### config.mk
export PLATFORM = asap7
export DESIGN_NAME = argmax_classifier
export DESIGN_NICKNAME = d
export VERILOG_FILES = /design/src/rtl/argmax_classifier.sv
export SDC_FILE = /design/constraint.sdc
export NUM_CORES = 1
export LEC_CHECK = 0
export BUFFER_PORTS_ARGS = -buffer_cell BUFx2_ASAP7_75t_R
export CAP_MARGIN = 25
export CELL_PAD_IN_SITES_DETAIL_PLACEMENT = 1
export CELL_PAD_IN_SITES_GLOBAL_PLACEMENT = 2
export CORE_UTILIZATION = 25
export CORNER = TC
export CTS_BUF_LIST = BUFx2_ASAP7_75t_R
export DETAILED_ROUTE_END_ITERATION = 8
export PLACE_DENSITY = 0.62
export SETUP_SLACK_MARGIN = 40.0
export SLEW_MARGIN = 20
export SYNTH_ARGS = -nofsm -noshare
export SYNTH_HDL_FRONTEND = slang
export SYNTH_SLANG_ARGS = --single-unit
### constraint.sdc
# times in ps, capacitances in fF
create_clock -name clk -period 450 [get_ports clk]
set_clock_uncertainty 20 [all_clocks]
set_input_delay 45 -clock clk [delete_from_list [all_inputs] [get_ports clk]]
set_output_delay 45 -clock clk [all_outputs]
set_load 0.5 [all_outputs]
### src/rtl/argmax_classifier.sv
// rtl/argmax_classifier.sv - sequential argmax over N signed class scores
//
// Purpose:
//   Takes a vector of N signed per-class scores in one handshake, copies it
//   into an internal register and scans it one score per cycle.
//   It reports the index of the largest score and that score.
//   Ties resolve to the lowest index.
//   Both sides use valid/ready so the producer and consumer may stall.
//
// Optional feature macro: ARGMAX_MARGIN_EN
//   When defined, a runner-up score is tracked.
//   The margin port (best minus runner-up, unsigned) is added.
//
// Ports:
//   clk          rising-edge clock
//   GlobalReset  asynchronous reset, active-low
//   in_valid     score vector valid
//   in_ready     block can accept a vector (registered)
//   values       N packed scores, score k at values[(k+1)*VALUE_SIZE-1 -: VALUE_SIZE]
//   out_valid    result valid (registered)
//   out_ready    consumer accepts result
//   class_idx    index of the maximum score
//   max_value    maximum score, signed
//   margin       best minus runner-up, VALUE_SIZE+1 bits (ARGMAX_MARGIN_EN only)
module argmax_classifier #(
  parameter int N          = 10,
  parameter int VALUE_SIZE = 26,
  parameter int IDX_SIZE   = 4
) (
  input  logic                         clk,
  input  logic                         GlobalReset,
  input  logic                         in_valid,
  output logic                         in_ready,
  input  logic [N*VALUE_SIZE-1:0]      values,
  output logic                         out_valid,
  input  logic                         out_ready,
  output logic [IDX_SIZE-1:0]          class_idx,
  output logic signed [VALUE_SIZE-1:0] max_value
`ifdef ARGMAX_MARGIN_EN
  ,
  output logic [VALUE_SIZE:0]          margin
`endif
);

  typedef enum logic [1:0] {
    IDLE = 2'd0,
    SCAN = 2'd1,
    DONE = 2'd2
  } state_t;

  localparam logic [IDX_SIZE-1:0] LAST_IDX = IDX_SIZE'(N - 1);

  state_t                       state_q, state_d;
  logic [N*VALUE_SIZE-1:0]      vec_q, vec_d;
  logic signed [VALUE_SIZE-1:0] best_q, best_d;
  logic [IDX_SIZE-1:0]          idx_q, idx_d;
  logic [IDX_SIZE-1:0]          cnt_q, cnt_d;
  logic signed [VALUE_SIZE-1:0] cur;

  logic                         in_ready_d;
  logic                         out_valid_d;
  logic [IDX_SIZE-1:0]          class_idx_d;
  logic signed [VALUE_SIZE-1:0] max_value_d;

`ifdef ARGMAX_MARGIN_EN
  localparam logic signed [VALUE_SIZE-1:0] MOST_NEG = {1'b1, {(VALUE_SIZE-1){1'b0}}};

  logic signed [VALUE_SIZE-1:0] second_q, second_d;
  logic [VALUE_SIZE:0]          margin_d;
`endif

  // Next-state and next-output logic.
  always_comb begin
    state_d     = state_q;
    vec_d       = vec_q;
    best_d      = best_q;
    idx_d       = idx_q;
    cnt_d       = cnt_q;
    in_ready_d  = in_ready;
    out_valid_d = out_valid;
    class_idx_d = class_idx;
    max_value_d = max_value;
`ifdef ARGMAX_MARGIN_EN
    second_d    = second_q;
    margin_d    = margin;
`endif
    // Score currently under comparison, taken from the internal copy so the
    // producer is free to change values after the accept edge.
    cur = vec_q[int'(cnt_q)*VALUE_SIZE +: VALUE_SIZE];

    case (state_q)
      IDLE: begin
        in_ready_d = 1'b1;
        if (in_valid && in_ready) begin
          vec_d      = values;
          best_d     = values[VALUE_SIZE-1:0];
          idx_d      = '0;
          cnt_d      = IDX_SIZE'(1);
          in_ready_d = 1'b0;
`ifdef ARGMAX_MARGIN_EN
          second_d   = MOST_NEG;
`endif
          state_d    = (N > 1) ? SCAN : DONE;
        end
      end

      SCAN: begin
        // Strictly greater only, so a tie keeps the earlier (lower) index.
        if (cur > best_q) begin
          best_d   = cur;
          idx_d    = cnt_q;
`ifdef ARGMAX_MARGIN_EN
          second_d = best_q;
`endif
        end
`ifdef ARGMAX_MARGIN_EN
        else if (cur > second_q) begin
          second_d = cur;
        end
`endif
        // Stop at the last score instead of incrementing, so cnt never wraps
        // even when N equals 2**IDX_SIZE.
        if (cnt_q == LAST_IDX) begin
          state_d = DONE;
        end else begin
          cnt_d = cnt_q + IDX_SIZE'(1);
        end
      end

      DONE: begin
        // First DONE cycle publishes the result; afterwards the outputs hold
        // until the consumer takes them.
        if (!out_valid) begin
          out_valid_d = 1'b1;
          class_idx_d = idx_q;
          max_value_d = best_q;
`ifdef ARGMAX_MARGIN_EN
          // With a single score there is no runner-up; report zero margin.
          if (N == 1) begin
            margin_d = '0;
          end else begin
            margin_d = {best_q[VALUE_SIZE-1], best_q} - {second_q[VALUE_SIZE-1], second_q};
          end
`endif
        end else if (out_ready) begin
          out_valid_d = 1'b0;
          in_ready_d  = 1'b1;
          state_d     = IDLE;
        end
      end

      default: begin
        state_d = IDLE;
      end
    endcase
  end

  // State and output registers.
  always_ff @(posedge clk or negedge GlobalReset) begin
    if (!GlobalReset) begin
      state_q   <= IDLE;
      vec_q     <= '0;
      best_q    <= '0;
      idx_q     <= '0;
      cnt_q     <= '0;
      in_ready  <= 1'b0;
      out_valid <= 1'b0;
      class_idx <= '0;
      max_value <= '0;
`ifdef ARGMAX_MARGIN_EN
      second_q  <= '0;
      margin    <= '0;
`endif
    end else begin
      state_q   <= state_d;
      vec_q     <= vec_d;
      best_q    <= best_d;
      idx_q     <= idx_d;
      cnt_q     <= cnt_d;
      in_ready  <= in_ready_d;
      out_valid <= out_valid_d;
      class_idx <= class_idx_d;
      max_value <= max_value_d;
`ifdef ARGMAX_MARGIN_EN
      second_q  <= second_d;
      margin    <= margin_d;
`endif
    end
  end

endmodule

==> reports/qor.yml, run 1 <==
global_routing:
  grt_usage_pct: 8.61
  grt-ovfl-total: 0
  grt_pass1_vias: 21200
  grt_pass1_wl_mm: 12.3
  grt_max_degree: 99
worst_setup_path:
  worstSetupEndpointType: "register"
  path_cells: "BUFx6f > BUFx6f > AND2x2 > AO21x1 > AO22x1 > OA22x2 > XNOR2x2 > AND5x2 > AND4x1 > AO21x1 > OA22x2 > NAND2x2 > BUFx12f > OAI21x1"
  start_kind: "register"
  r2r-start: "cnt_q[0]$_DFFE_PN0P_"
  cpPeakStageDelay_ps: 71
  critPathRequiredTime_ps: 516
  crit_type: "reg2reg"
  r2r-end: "best_q[18]$_DFFE_PN0P_"
  r2r_cells: 14
  critical_path.max_fanout: 18
  rrSetupSlack_ps: -98
  critPathArrivalTime_ps: 614
  worst_path_max_delay_cell: "DFFASRHQNx1"
  critPathLaunch: "cnt_q[0]$_DFFE_PN0P_"
  crit_end: "best_q[18]$_DFFE_PN0P_"
routing:
  drc_errors: 0
  vias: 25400
  drtIter0Drc: 494
  firstDrtPassIters: 4
  routed_via_density: 6.23
  ant_nets: 0
  post_drt_wl_per_cell_um: 2.39
  wl_mm: 9.73
clock_tree:
  tritoncts: "done"
  clk_pin_slew_ps: 27
  cts_buffers: 68
  cts.sinks: 328
  root_buffer: "BUFx2"
  clock_latency_ps: 115
  clk_path_buf_depth: 3
  h-tree-depth: 3
floorplan:
  io_pins: 296
  die-width_um: 33.7
  die_h_um: 33.7
  initial_core_util_pct: 25.2
  rows: 117
  core-area_sq_mm: 0.00100
  die_area_sq_mm: 0.00114
final_layout:
  area_growth_pct: 60.7
  layout.nets: 4011
  final_cells: 4072
  antenna_cells: 0
  drive_gt1_share_pct: 56.9
  fillers: 6755
timing:
  fmax_ghz: 1.82
  finalCritPeriodShare_pct: 122
  slew_violations: 0
  worstMarginPinSlew_ps: 224
  layout_min_cycle_time_ps: 548
  timing.hold.ws_ps: -15.1
  worst_slack_ps: -98.0
  maxSlewHeadroom_pct: 30.1
  setup_viol: 30
  hold_violations: 66
  rsz0062_at_grt: "yes"
place:
  placed_cells: 2717
  hpwl_mm: 5.90
  io_buffers: 295
  place.gp.congestion: 0.581
  pre_cts_slack_ps: -95.7
pwr:
  irDropWorstVdd_v: 0.00472
  pwr_density_cell_mw_per_mm2: 15500
  p_leak_nw: 298
status:
  outcome: "finished with violations"
  failed_checks: "hold timing, setup timing"
logic_synthesis:
  avgSynthCellArea_sq_um: 0.144
  synth_area_sq_um: 252
  synth_top_area_share_pct: 49.3
  synth_top_area_cell: "DFFASRHQNx1"
  ys_seq_area_share_pct: 49.3
  ys_types: 39
  synth_warnings: 1
  syn_inst: 1750
  yosys-top-cells-area: "DFFASRHQNx1 (49%), AO21x1 (13%), NOR2x1 (7.6%)"
  ys_seq_elements: 328
run:
  drv_cap: 0
worst_hold_path:
  hp-class: "in2reg"
==> critical path: cells and delay by family, from the launching register on <==
kind	cells	cell delay, ps
AO/OA/AOI/OAI	6	168
AND/OR/NAND/NOR	4	133
buffers and inverters	3	85
flip-flops	1	71
XOR/XNOR	1	30
==> power breakdown <==
part | internal, mW | leakage [nW] | switching, mW
clock | 0.197 | 6.74 | 0.348
sequential | 1.45 | 56.6 | 0.303
combinational | 2.24 | 235 | 1.76
==> what timing repair did <==
action	in CTS	in global routing
pin swaps	9	21
endpoints found under the setup margin	30	30
setup buffers	0	2
gates cloned	3	4
endpoints found under the hold margin	618	287
hold buffers	565	679
==> synthesized netlist by cell type <==
master,number
NAND3x1,1
AO21x1,388
AND3x1,21
DFFASRHQNx1,328
AND2x2,155
AO211x2,3
MAJx2,6
AO221x1,15
NOR3x1,1
AOI21x1,6
OAI22x1,2
XNOR2x2,18
AND5x1,4
BUFx6f,4
OR3x1,34
INVx1,127
OA211x2,54
OR2x2,5
BUFx12f,1
BUFx3,16
AO21x2,15
AO22x1,13
OA22x2,13
AND4x1,6
AND5x2,1
NAND2x1,98
INVx2,1
NOR2x1,220
OR4x1,1
AOI22x1,3
OAI21x1,16
NAND2x2,1
AOI221x1,4
OA31x2,7
OA21x2,41
TIEHIx1,1
AO32x1,15
BUFx2,104
BUFx4f,1
==> per-stage QoR <==
stage	cell area (sq um)	power (mW)	setup TNS [ps]	util [%]
after floorplan	267	4.27	-1142	-
after global placement	304	5.01	-2559	30.4
after detailed placement	304	5.04	-2749	30.4
after CTS	354	6.01	-2561	35.4
after global routing	405	6.54	-3173	40.4
final	405	6.30	-2852	40.4
==> cell families (layout without fill, tap and decap cells) <==
group | count (synthesis) | after routing | share of synthesized area (%)
DFF | 328 | 328 | 49.3
and+or+nand+nor | 548 | 548 | 19.3
adders and majority gates | 6 | 6 | 0.312
other | 1 | 328 | 0.0174
buffers and inverters | 254 | 1956 | 6.17
xor gates and xnor gates | 18 | 18 | 1.15
AOI/OAI and AO/OA | 595 | 595 | 23.7
==> worst min-delay path by stage <==
stage | cells past startpoint | slack (ps) | from | endpoint
after floorplan | 0 | 4 | GlobalReset | best_q[0]$_DFFE_PN0P_
after global placement | 1 | 45 | GlobalReset | vec_q[116]$_DFFE_PN0P_
after CTS | 2 | -75 | values[32] | vec_q[32]$_DFFE_PN0P_
after global routing | 5 | -35 | values[132] | vec_q[132]$_DFFE_PN0P_
after detailed placement | 1 | 45 | GlobalReset | vec_q[115]$_DFFE_PN0P_
final | 5 | -15 | values[66] | vec_q[66]$_DFFE_PN0P_
==> cell type report <==
class / instances / area [sq um] / share of cell area, %
clock buffer: 86 / 6.27 / 1.55
clock inverter: 16 / 0.962 / 0.238
inverter: 128 / 5.63 / 1.39
multi-input combinational: 1167 / 113 / 27.8
sequential: 328 / 124 / 30.7
tap: 293 / 8.54 / 2.11
tie: 328 / 14.3 / 3.54
timing repair buffer: 1726 / 132 / 32.6
==> layer usage <==
metal / track usage [%] / vias to the layer above / wire, um
M4: 1.91 / 323 / 690
M1: - / 9541 / -
M5: 2.65 / 0 / 380
M6: 0 / 0 / 0
M2: 21.2 / 14200 / 3820
M3: 16.5 / 1306 / 4840
M7: 0 / - / 0
==> state kept, by name, summed over array words and instances (netlist names) <==
signal     cells
vec_q        260
best_q        26
max_value     26
class_idx      4
cnt_q          4
idx_q          4
state_q        2
in_ready       1
out_valid      1
==> layout by cell type (no fill, tap or decap), types with 18 or more instances in the layout <==
cell type,instances
AND3x1,21
BUFx6f,30
NAND2x1,97
OA211x2,54
OA21x2,41
BUFx2,1624
OR3x1,34
XNOR2x2,18
BUFx3,144
INVx1,127
DFFASRHQNx1,328
AO21x1,388
AND2x2,151
TIEHIx1,328
NOR2x1,220
(Power assumes the default switching activity.)
==> run 2: changes to the inputs <==
CORE_UTILIZATION = 36   (was 25)
HOLD_SLACK_MARGIN = 8.0   (was not set)
PLACE_DENSITY = 0.86   (was 0.62)
==> run 2 against run 1 <==
The flow still finishes with violations (hold timing, setup timing). Clock power increased by 3%. Register-to-register slack got worse by 2 ps. Sequential cell count unchanged. Highest routed layer is now M7.
==> reports/qor.yml, run 2 (synthesis gave the netlist of run 1 again) <==
timing:
  setup_tns_ps: -2879  # -27.4 ps
  setup_viol: 30  # unchanged
  timing.hold.ws_ps: -24.2  # -9.13 ps
  slew_violations: 0  # unchanged
  maxSlewHeadroom_pct: 41.8  # +12 points
  fmax_ghz: 1.82  # -0.32%
  layout_min_cycle_time_ps: 550  # +1.78 ps
  hold_violations: 78  # +18%
  worst_slack_ps: -99.7  # -1.78 ps
  rsz0062_at_grt: "yes"
  worstMarginPinSlew_ps: 186  # -37.4 ps
  finalCritPeriodShare_pct: 122  # +0.40 points
clock_tree:
  clock_latency_ps: 122  # +7 ps
  h-tree-depth: 2  # -1
  clk_pin_slew_ps: 35  # +8 ps
  cts.sinks: 328  # unchanged
  clk_path_buf_depth: 3  # unchanged
  cts_buffers: 58  # -15%
  tritoncts: "done"
  root_buffer: "BUFx2"
run:
  drv_cap: 0  # unchanged
final_layout:
  fillers: 5497  # -19%
  largest_reg_flops: 260  # unchanged
  final_common_cell: "BUFx2"
  area_growth_pct: 60.1
  layout.nets: 4011  # unchanged
  layout_common_cells: "BUFx2 (1,616), AO21x1 (388), DFFASRHQNx1 (328), TIEHIx1 (328), NOR2x1 (220)"
  largest_register: "vec_q"
  drive_gt1_share_pct: 57.1  # +0.11 points
  post-route-util_pct: 58.3  # +18 points
  reg_top3: "vec_q: 260 flops, best_q: 26 flops, max_value: 26 flops"
  ff_latch_area_sq_um: 124  # unchanged
  multi_input_area_sq_um: 112  # -0.25%
  antenna_cells: 0  # unchanged
pwr:
  pwr_density_cell_mw_per_mm2: 15600  # +0.41%
  p_sw_mw: 2.54  # +5.1%
  p_leak_nw: 298  # +0.15%
  pwr-share-seq_pct: 28.4  # +0.6 points
  combPwrFrac_pct: 62.7  # -0.8 points
  switching_share_pct: 40.3  # +1.9 points
  finalPower_mw: 6.30  # about the same
  irDropWorstVdd_v: 0.00679  # +44%
  p_clk_share_pct: 8.9  # +0.2 points
  intPower_mw: 3.76  # -3.1%
worst_hold_path:
  min_path_cells: 5  # unchanged
  min_from: "values[43]"
  hold_end: "vec_q[43]$_DFFE_PN0P_"
  hp-class: "in2reg"
worst_setup_path:
  worstSetupEndpointType: "register"
  cp_top_family: "compound AO/OA/AOI/OAI gates"
  critPathRequiredTime_ps: 522  # +6 ps
  rrSetupSlack_ps: -100  # -2 ps
  cpPeakStageDelay_ps: 71  # about the same
  worst_path_max_delay_cell: "DFFASRHQNx1"
  critPathArrivalTime_ps: 622  # +8 ps
  cp_num_buf_inv: 4  # +1
  crit_type: "reg2reg"
  path_cells: "BUFx3 > INVx2 > BUFx10 > AO21x1 > AO221x1 > OA22x2 > XNOR2x2 > AND5x2 > AND4x1 > AOI21x1 > OA22x2 > BUFx3 > AO21x1 > OAI21x1"
  start_kind: "register"
  r2r-end: "best_q[18]$_DFFE_PN0P_"
  r2r-start: "cnt_q[0]$_DFFE_PN0P_"
  r2r_cells: 14  # unchanged
  critical_path.max_fanout: 30  # +12
routing:
  firstDrtPassIters: 4  # unchanged
  wl_mm: 11.4  # +18%
  wl_m3_mm: 6.17  # +27%
  vias: 27800  # +9.5%
  routed.top_layer: "M7"
  routed_via_density: 6.89  # +11%
  drc_errors: 0  # unchanged
  post_drt_wl_per_cell_um: 2.84  # +19%
  m2_length_mm: 3.44  # -9.9%
  wl_m4_mm: 1.22  # +76%
  ant_nets: 0  # unchanged
  drtIter0Drc: 536  # +8.5%
floorplan:
  core-area_sq_um: 692  # -31%
  initial_core_util_pct: 36.4  # +11 points
  die-width_um: 28.5  # -16%
  die_h_um: 28.5  # -16%
  rows: 97  # -17%
  die_area_sq_um: 810  # -29%
  io_pins: 296  # unchanged
place:
  hpwl_mm: 5.47  # -7.3%
  io_buffers: 295  # unchanged
  place.gp.congestion: 0.569  # -2.0%
status:
  outcome: "finished with violations"
  failed_checks: "hold timing, setup timing"
global_routing:
  grt-ovfl-total: 0  # unchanged
  grt_pass1_vias: 21900  # +3.3%
  grt_pass1_wl_mm: 12.3  # +0.56%
  grt_usage_pct: 12.2  # +3.5 points
  grt_max_degree: 92  # -7.1%
==> run 2: cell types whose count changed in the layout (fill, tap and decap cells not counted), moves of 3 or more <==
cell / previous run / this run
AND2x2: 151 / 155
BUFx3: 144 / 168
BUFx2: 1624 / 1616
BUFx6f: 30 / 34
AND2x4: 4 / 0
INVx3: 3 / 0
BUFx8: 5 / 2
==> run 2: layer usage <==
layer / vias to the layer above / track usage, %
M2: 15300 / 27.9
M1: 9551 / -
M7: - / 0
M3: 2435 / 25.6
M5: 12 / 2.88
M6: 8 / 0
M4: 456 / 2.80
==> run 2: metrics by stage <==
step	instances	cell area [sq um]	setup slack, ps
floorplan	2077	267	-40.3
global placement	2687	305	-88.4
detailed placement	2687	305	-94.0
CTS	3359	354	-82.1
global route	4032	403	-103
finish	4032	403	-99.7
==> run 2: power by group through the flow <==
stage / clock, mW / sequential, mW / combinational (mW)
after floorplan: 0 / 1.72 / 2.56
after global placement: 0 / 1.76 / 3.22
final: 0.560 / 1.79 / 3.95
after global routing: 0.587 / 1.80 / 4.05
after detailed placement: 0 / 1.77 / 3.28
after CTS: 0.532 / 1.74 / 3.58
==> run 2: area by class of cell <==
cell class / instances / area share, %
clock buffers: 89 / 1.61
clock inverters: 13 / 0.188
inverters: 128 / 1.39
multi-input cells: 1167 / 27.9
flip-flops and latches: 328 / 30.8
well taps: 243 / 1.76
tie cells: 328 / 3.56
repair buffers: 1736 / 32.8
==> run 2: worst max-delay path by stage <==
stage / from / to / slack (ps) / cells past startpoint
after floorplan: cnt_q[0]$_DFFE_PN0P_ / best_q[14]$_DFFE_PN0P_ / -40 / 15
after global placement: cnt_q[0]$_DFFE_PN0P_ / idx_q[0]$_DFFE_PN0P_ / -88 / 14
after detailed placement: cnt_q[0]$_DFFE_PN0P_ / best_q[20]$_DFFE_PN0P_ / -94 / 14
after CTS: cnt_q[1]$_DFFE_PN0P_ / best_q[14]$_DFFE_PN0P_ / -82 / 13
after global routing: cnt_q[1]$_DFFE_PN0P_ / best_q[14]$_DFFE_PN0P_ / -103 / 13
final: cnt_q[0]$_DFFE_PN0P_ / best_q[18]$_DFFE_PN0P_ / -100 / 14
==> run 2: timing repair <==
item / 4_1_cts / 5_1_grt
hold buffers: 561 / 673
pin swaps: 5 / 3
setup buffers: 7 / 0
setup endpoints to repair: 30 / 49
cloned: 2 / 0
endpoints found under the hold margin: 614 / 283
==> run 2: worst register-to-register path, delay by kind of cell, from the launching register on <==
family	cells	stage delay, ps
DFF	1	71
and+or+nand+nor	2	85
xor gates and xnor gates	1	32
AOI/OAI and AO/OA	7	223
buffers and inverters	4	98
==> run 3: changes to the inputs <==
REMOVE_ABC_BUFFERS = 1   (was not set)
==> run 3 against run 2 <==
The run still ends with hold timing, setup timing unresolved. Wire length decreased by 7.1%. Die area did not move. Worst hold slack worse by 2.4 ps. Via count down 4.1%. Clock-buffer cell count grew 14. Sequential cell count did not move. Combinational power up 3%. Register-to-register slack got worse by 6 ps. Critical path depth is 2 higher. Critical path type unchanged.
==> reports/qor.yml, run 3 (synthesis gave the netlist of run 1 again) <==
status:
  outcome: "finished with violations"
  failed_checks: "hold timing, setup timing"
timing:
  hold_violations: 83  # +6.4%
  timing.hold.ws_ps: -26.6  # -2.43 ps
  setup_viol: 30  # unchanged
  maxSlewHeadroom_pct: 23.1  # -19 points
  fmax_ghz: 1.80  # -1.1%
  worst_slack_ps: -106  # -6.22 ps
  finalCritPeriodShare_pct: 124  # +1.4 points
  worstMarginPinSlew_ps: 246  # +59.8 ps
  layout_min_cycle_time_ps: 556  # +6.22 ps
  slew_violations: 0  # unchanged
  rsz0062_at_grt: "yes"
clock_tree:
  tritoncts: "done"
  clk_path_buf_depth: 3  # unchanged
  root_buffer: "BUFx2"
  cts.sinks: 328  # unchanged
  h-tree-depth: 2  # unchanged
  cts_buffers: 60  # +3.4%
  clk_pin_slew_ps: 32  # -3 ps
  clock_latency_ps: 121  # about the same
final_layout:
  multi_input_area_sq_um: 112  # about the same
  layout_common_cells: "BUFx2 (1,619), AO21x1 (388), DFFASRHQNx1 (328), TIEHIx1 (328), NOR2x1 (220)"
  layout.nets: 3963  # -1.2%
  fillers: 5479  # -0.33%
  final_cells: 3992  # -0.99%
  ff_latch_area_sq_um: 124  # unchanged
  antenna_cells: 0  # unchanged
  largest_register: "vec_q"
  reg_top3: "vec_q: 260 flops, best_q: 26 flops, max_value: 26 flops"
  final_area_sq_um: 402  # -0.37%
  final_common_cell: "BUFx2"
  drive_gt1_share_pct: 56.5  # -0.51 points
  largest_reg_flops: 260  # unchanged
  area_growth_pct: 59.5
place:
  pre_cts_slack_ps: -84.5  # +9.52 ps
  dpl_cell_area_sq_um: 301  # -1.3%
  hpwl_mm: 5.13  # -6.2%
  place.gp.congestion: 0.565  # -0.86%
  placed_cells: 2645  # -1.6%
  io_buffers: 295  # unchanged
worst_setup_path:
  r2r-end: "best_q[11]$_DFFE_PN0P_"
  critPathRequiredTime_ps: 527  # +5 ps
  r2r-start: "cnt_q[0]$_DFFE_PN0P_"
  cp_num_buf_inv: 6  # +2
  start_kind: "register"
  path_cells: "BUFx3 > BUFx6f > INVx3 > BUFx6f > AO21x1 > AO221x1 > OA22x2 > XNOR2x2 > AND5x2 > AND4x1 > AO21x1 > OA22x2 > BUFx6f > BUFx12f > AND3x1 > AO21x2"
  cp_common_cell: "BUFx6f"
  rrSetupSlack_ps: -106  # -6 ps
  cp_top_family: "compound AO/OA/AOI/OAI gates"
  cpPeakStageDelay_ps: 63  # -7 ps
  worstSetupEndpointType: "register"
  critPathArrivalTime_ps: 633  # +12 ps
  r2r_cells: 16  # +2
  crit_type: "reg2reg"
  worst_path_max_delay_cell: "DFFASRHQNx1"
  critical_path.max_fanout: 13  # -57%
global_routing:
  grt_usage_pct: 11.8  # -0.32 points
  grt_pass1_vias: 22100  # +0.74%
  grt_pass1_wl_mm: 12.1  # -1.9%
  grt_max_degree: 93  # +1.1%
  grt-ovfl-total: 0  # unchanged
routing:
  drc_errors: 0  # unchanged
  wl_m3_mm: 5.77  # -6.5%
  wl_m4_um: 996  # -18%
  routed_via_density: 6.68  # -3.1%
  firstDrtPassIters: 4  # unchanged
  m2_length_mm: 3.27  # -5.0%
  post_drt_wl_per_cell_um: 2.66  # -6.2%
  wl_mm: 10.6  # -7.1%
  ant_nets: 0  # unchanged
  vias: 26700  # -4.1%
  drtIter0Drc: 588  # +9.7%
worst_hold_path:
  hp-class: "in2reg"
  min_from: "values[116]"
  min_path_cells: 5  # unchanged
  hold_end: "vec_q[116]$_DFFE_PN0P_"
floorplan:
  core-area_sq_um: 692  # unchanged
  initial_core_util_pct: 36.4  # unchanged
  die_h_um: 28.5  # unchanged
  die_area_sq_um: 810  # unchanged
  io_pins: 296  # unchanged
  rows: 97  # unchanged
  die-width_um: 28.5  # unchanged
pwr:
  irDropWorstVdd_v: 0.00754  # +11%
  finalPower_mw: 6.41  # +1.8%
  p_leak_nw: 297  # -0.49%
  pwr_density_cell_mw_per_mm2: 16000  # +2.2%
run:
  drv_cap: 0  # unchanged
run 3: worst reg2reg max path: stages (launching register included):
cell and delay (ps):
DFFASRHQNx1 63, BUFx3 22, BUFx6f 20, INVx3 24, BUFx6f 28, AO21x1 27
AO221x1 43, OA22x2 36, XNOR2x2 31, AND5x2 44, AND4x1 43, AO21x1 21
OA22x2 36, BUFx6f 24, BUFx12f 16, AND3x1 25, AO21x2 18
run 3: worst max-delay path by stage:
stage	to	cells after the start	start	slack, ps
6_report	best_q[11]$_DFFE_PN0P_	16	cnt_q[0]$_DFFE_PN0P_	-106
5_1_grt	best_q[10]$_DFFE_PN0P_	15	cnt_q[0]$_DFFE_PN0P_	-114
4_1_cts	best_q[13]$_DFFE_PN0P_	16	cnt_q[0]$_DFFE_PN0P_	-92
3_5_place_dp	best_q[6]$_DFFE_PN0P_	13	cnt_q[1]$_DFFE_PN0P_	-84
3_3_place_gp	best_q[1]$_DFFE_PN0P_	13	cnt_q[1]$_DFFE_PN0P_	-80
2_1_floorplan	best_q[17]$_DFFE_PN0P_	4	state_q[0]$_DFFE_PN0P_	-1502
run 3: final cells by class:
cell class / instances / area share [%]
flip-flops and latches: 328 / 30.9
multi-input cells: 1167 / 28.0
clock inverters: 9 / 0.134
inverters: 128 / 1.40
repair buffers: 1686 / 32.4
clock buffers: 103 / 1.87
well taps: 243 / 1.76
tie cells: 328 / 3.57
run 3: per-stage QoR:
step / hold slack (ps) / setup TNS, ps / utilization (%)
4_1_cts: -73.0 / -2608 / 51.1
5_1_grt: -40.3 / -3176 / 58.1
3_5_place_dp: 43.9 / -2468 / 43.5
6_report: -26.6 / -2975 / 58.1
3_3_place_gp: 44.7 / -2341 / 43.5
2_1_floorplan: 3.84 / -380482 / -
run 3: repair_timing:
action                     CTS  global route
cloned                       7             0
hold buffers               556           667
hold endpoints to repair   617           317
setup endpoints to repair   30            30
pin swaps                    2             0
setup buffers                5             0
run 3: where the power goes:
part / internal (mW) / switching (mW) / leakage, nW
registers: 1.45 / 0.317 / 56.6
logic: 2.22 / 1.85 / 233
clock network: 0.229 / 0.356 / 7.51
run 3: layer usage:
layer	global-route usage, %	vias up	part of all wire [%]
M6	0	4	0
M1	-	9463	-
M5	2.94	4	5.4
M3	25.5	2034	54
M2	26.7	14700	31
M7	0	-	0.094
M4	2.34	459	9.4
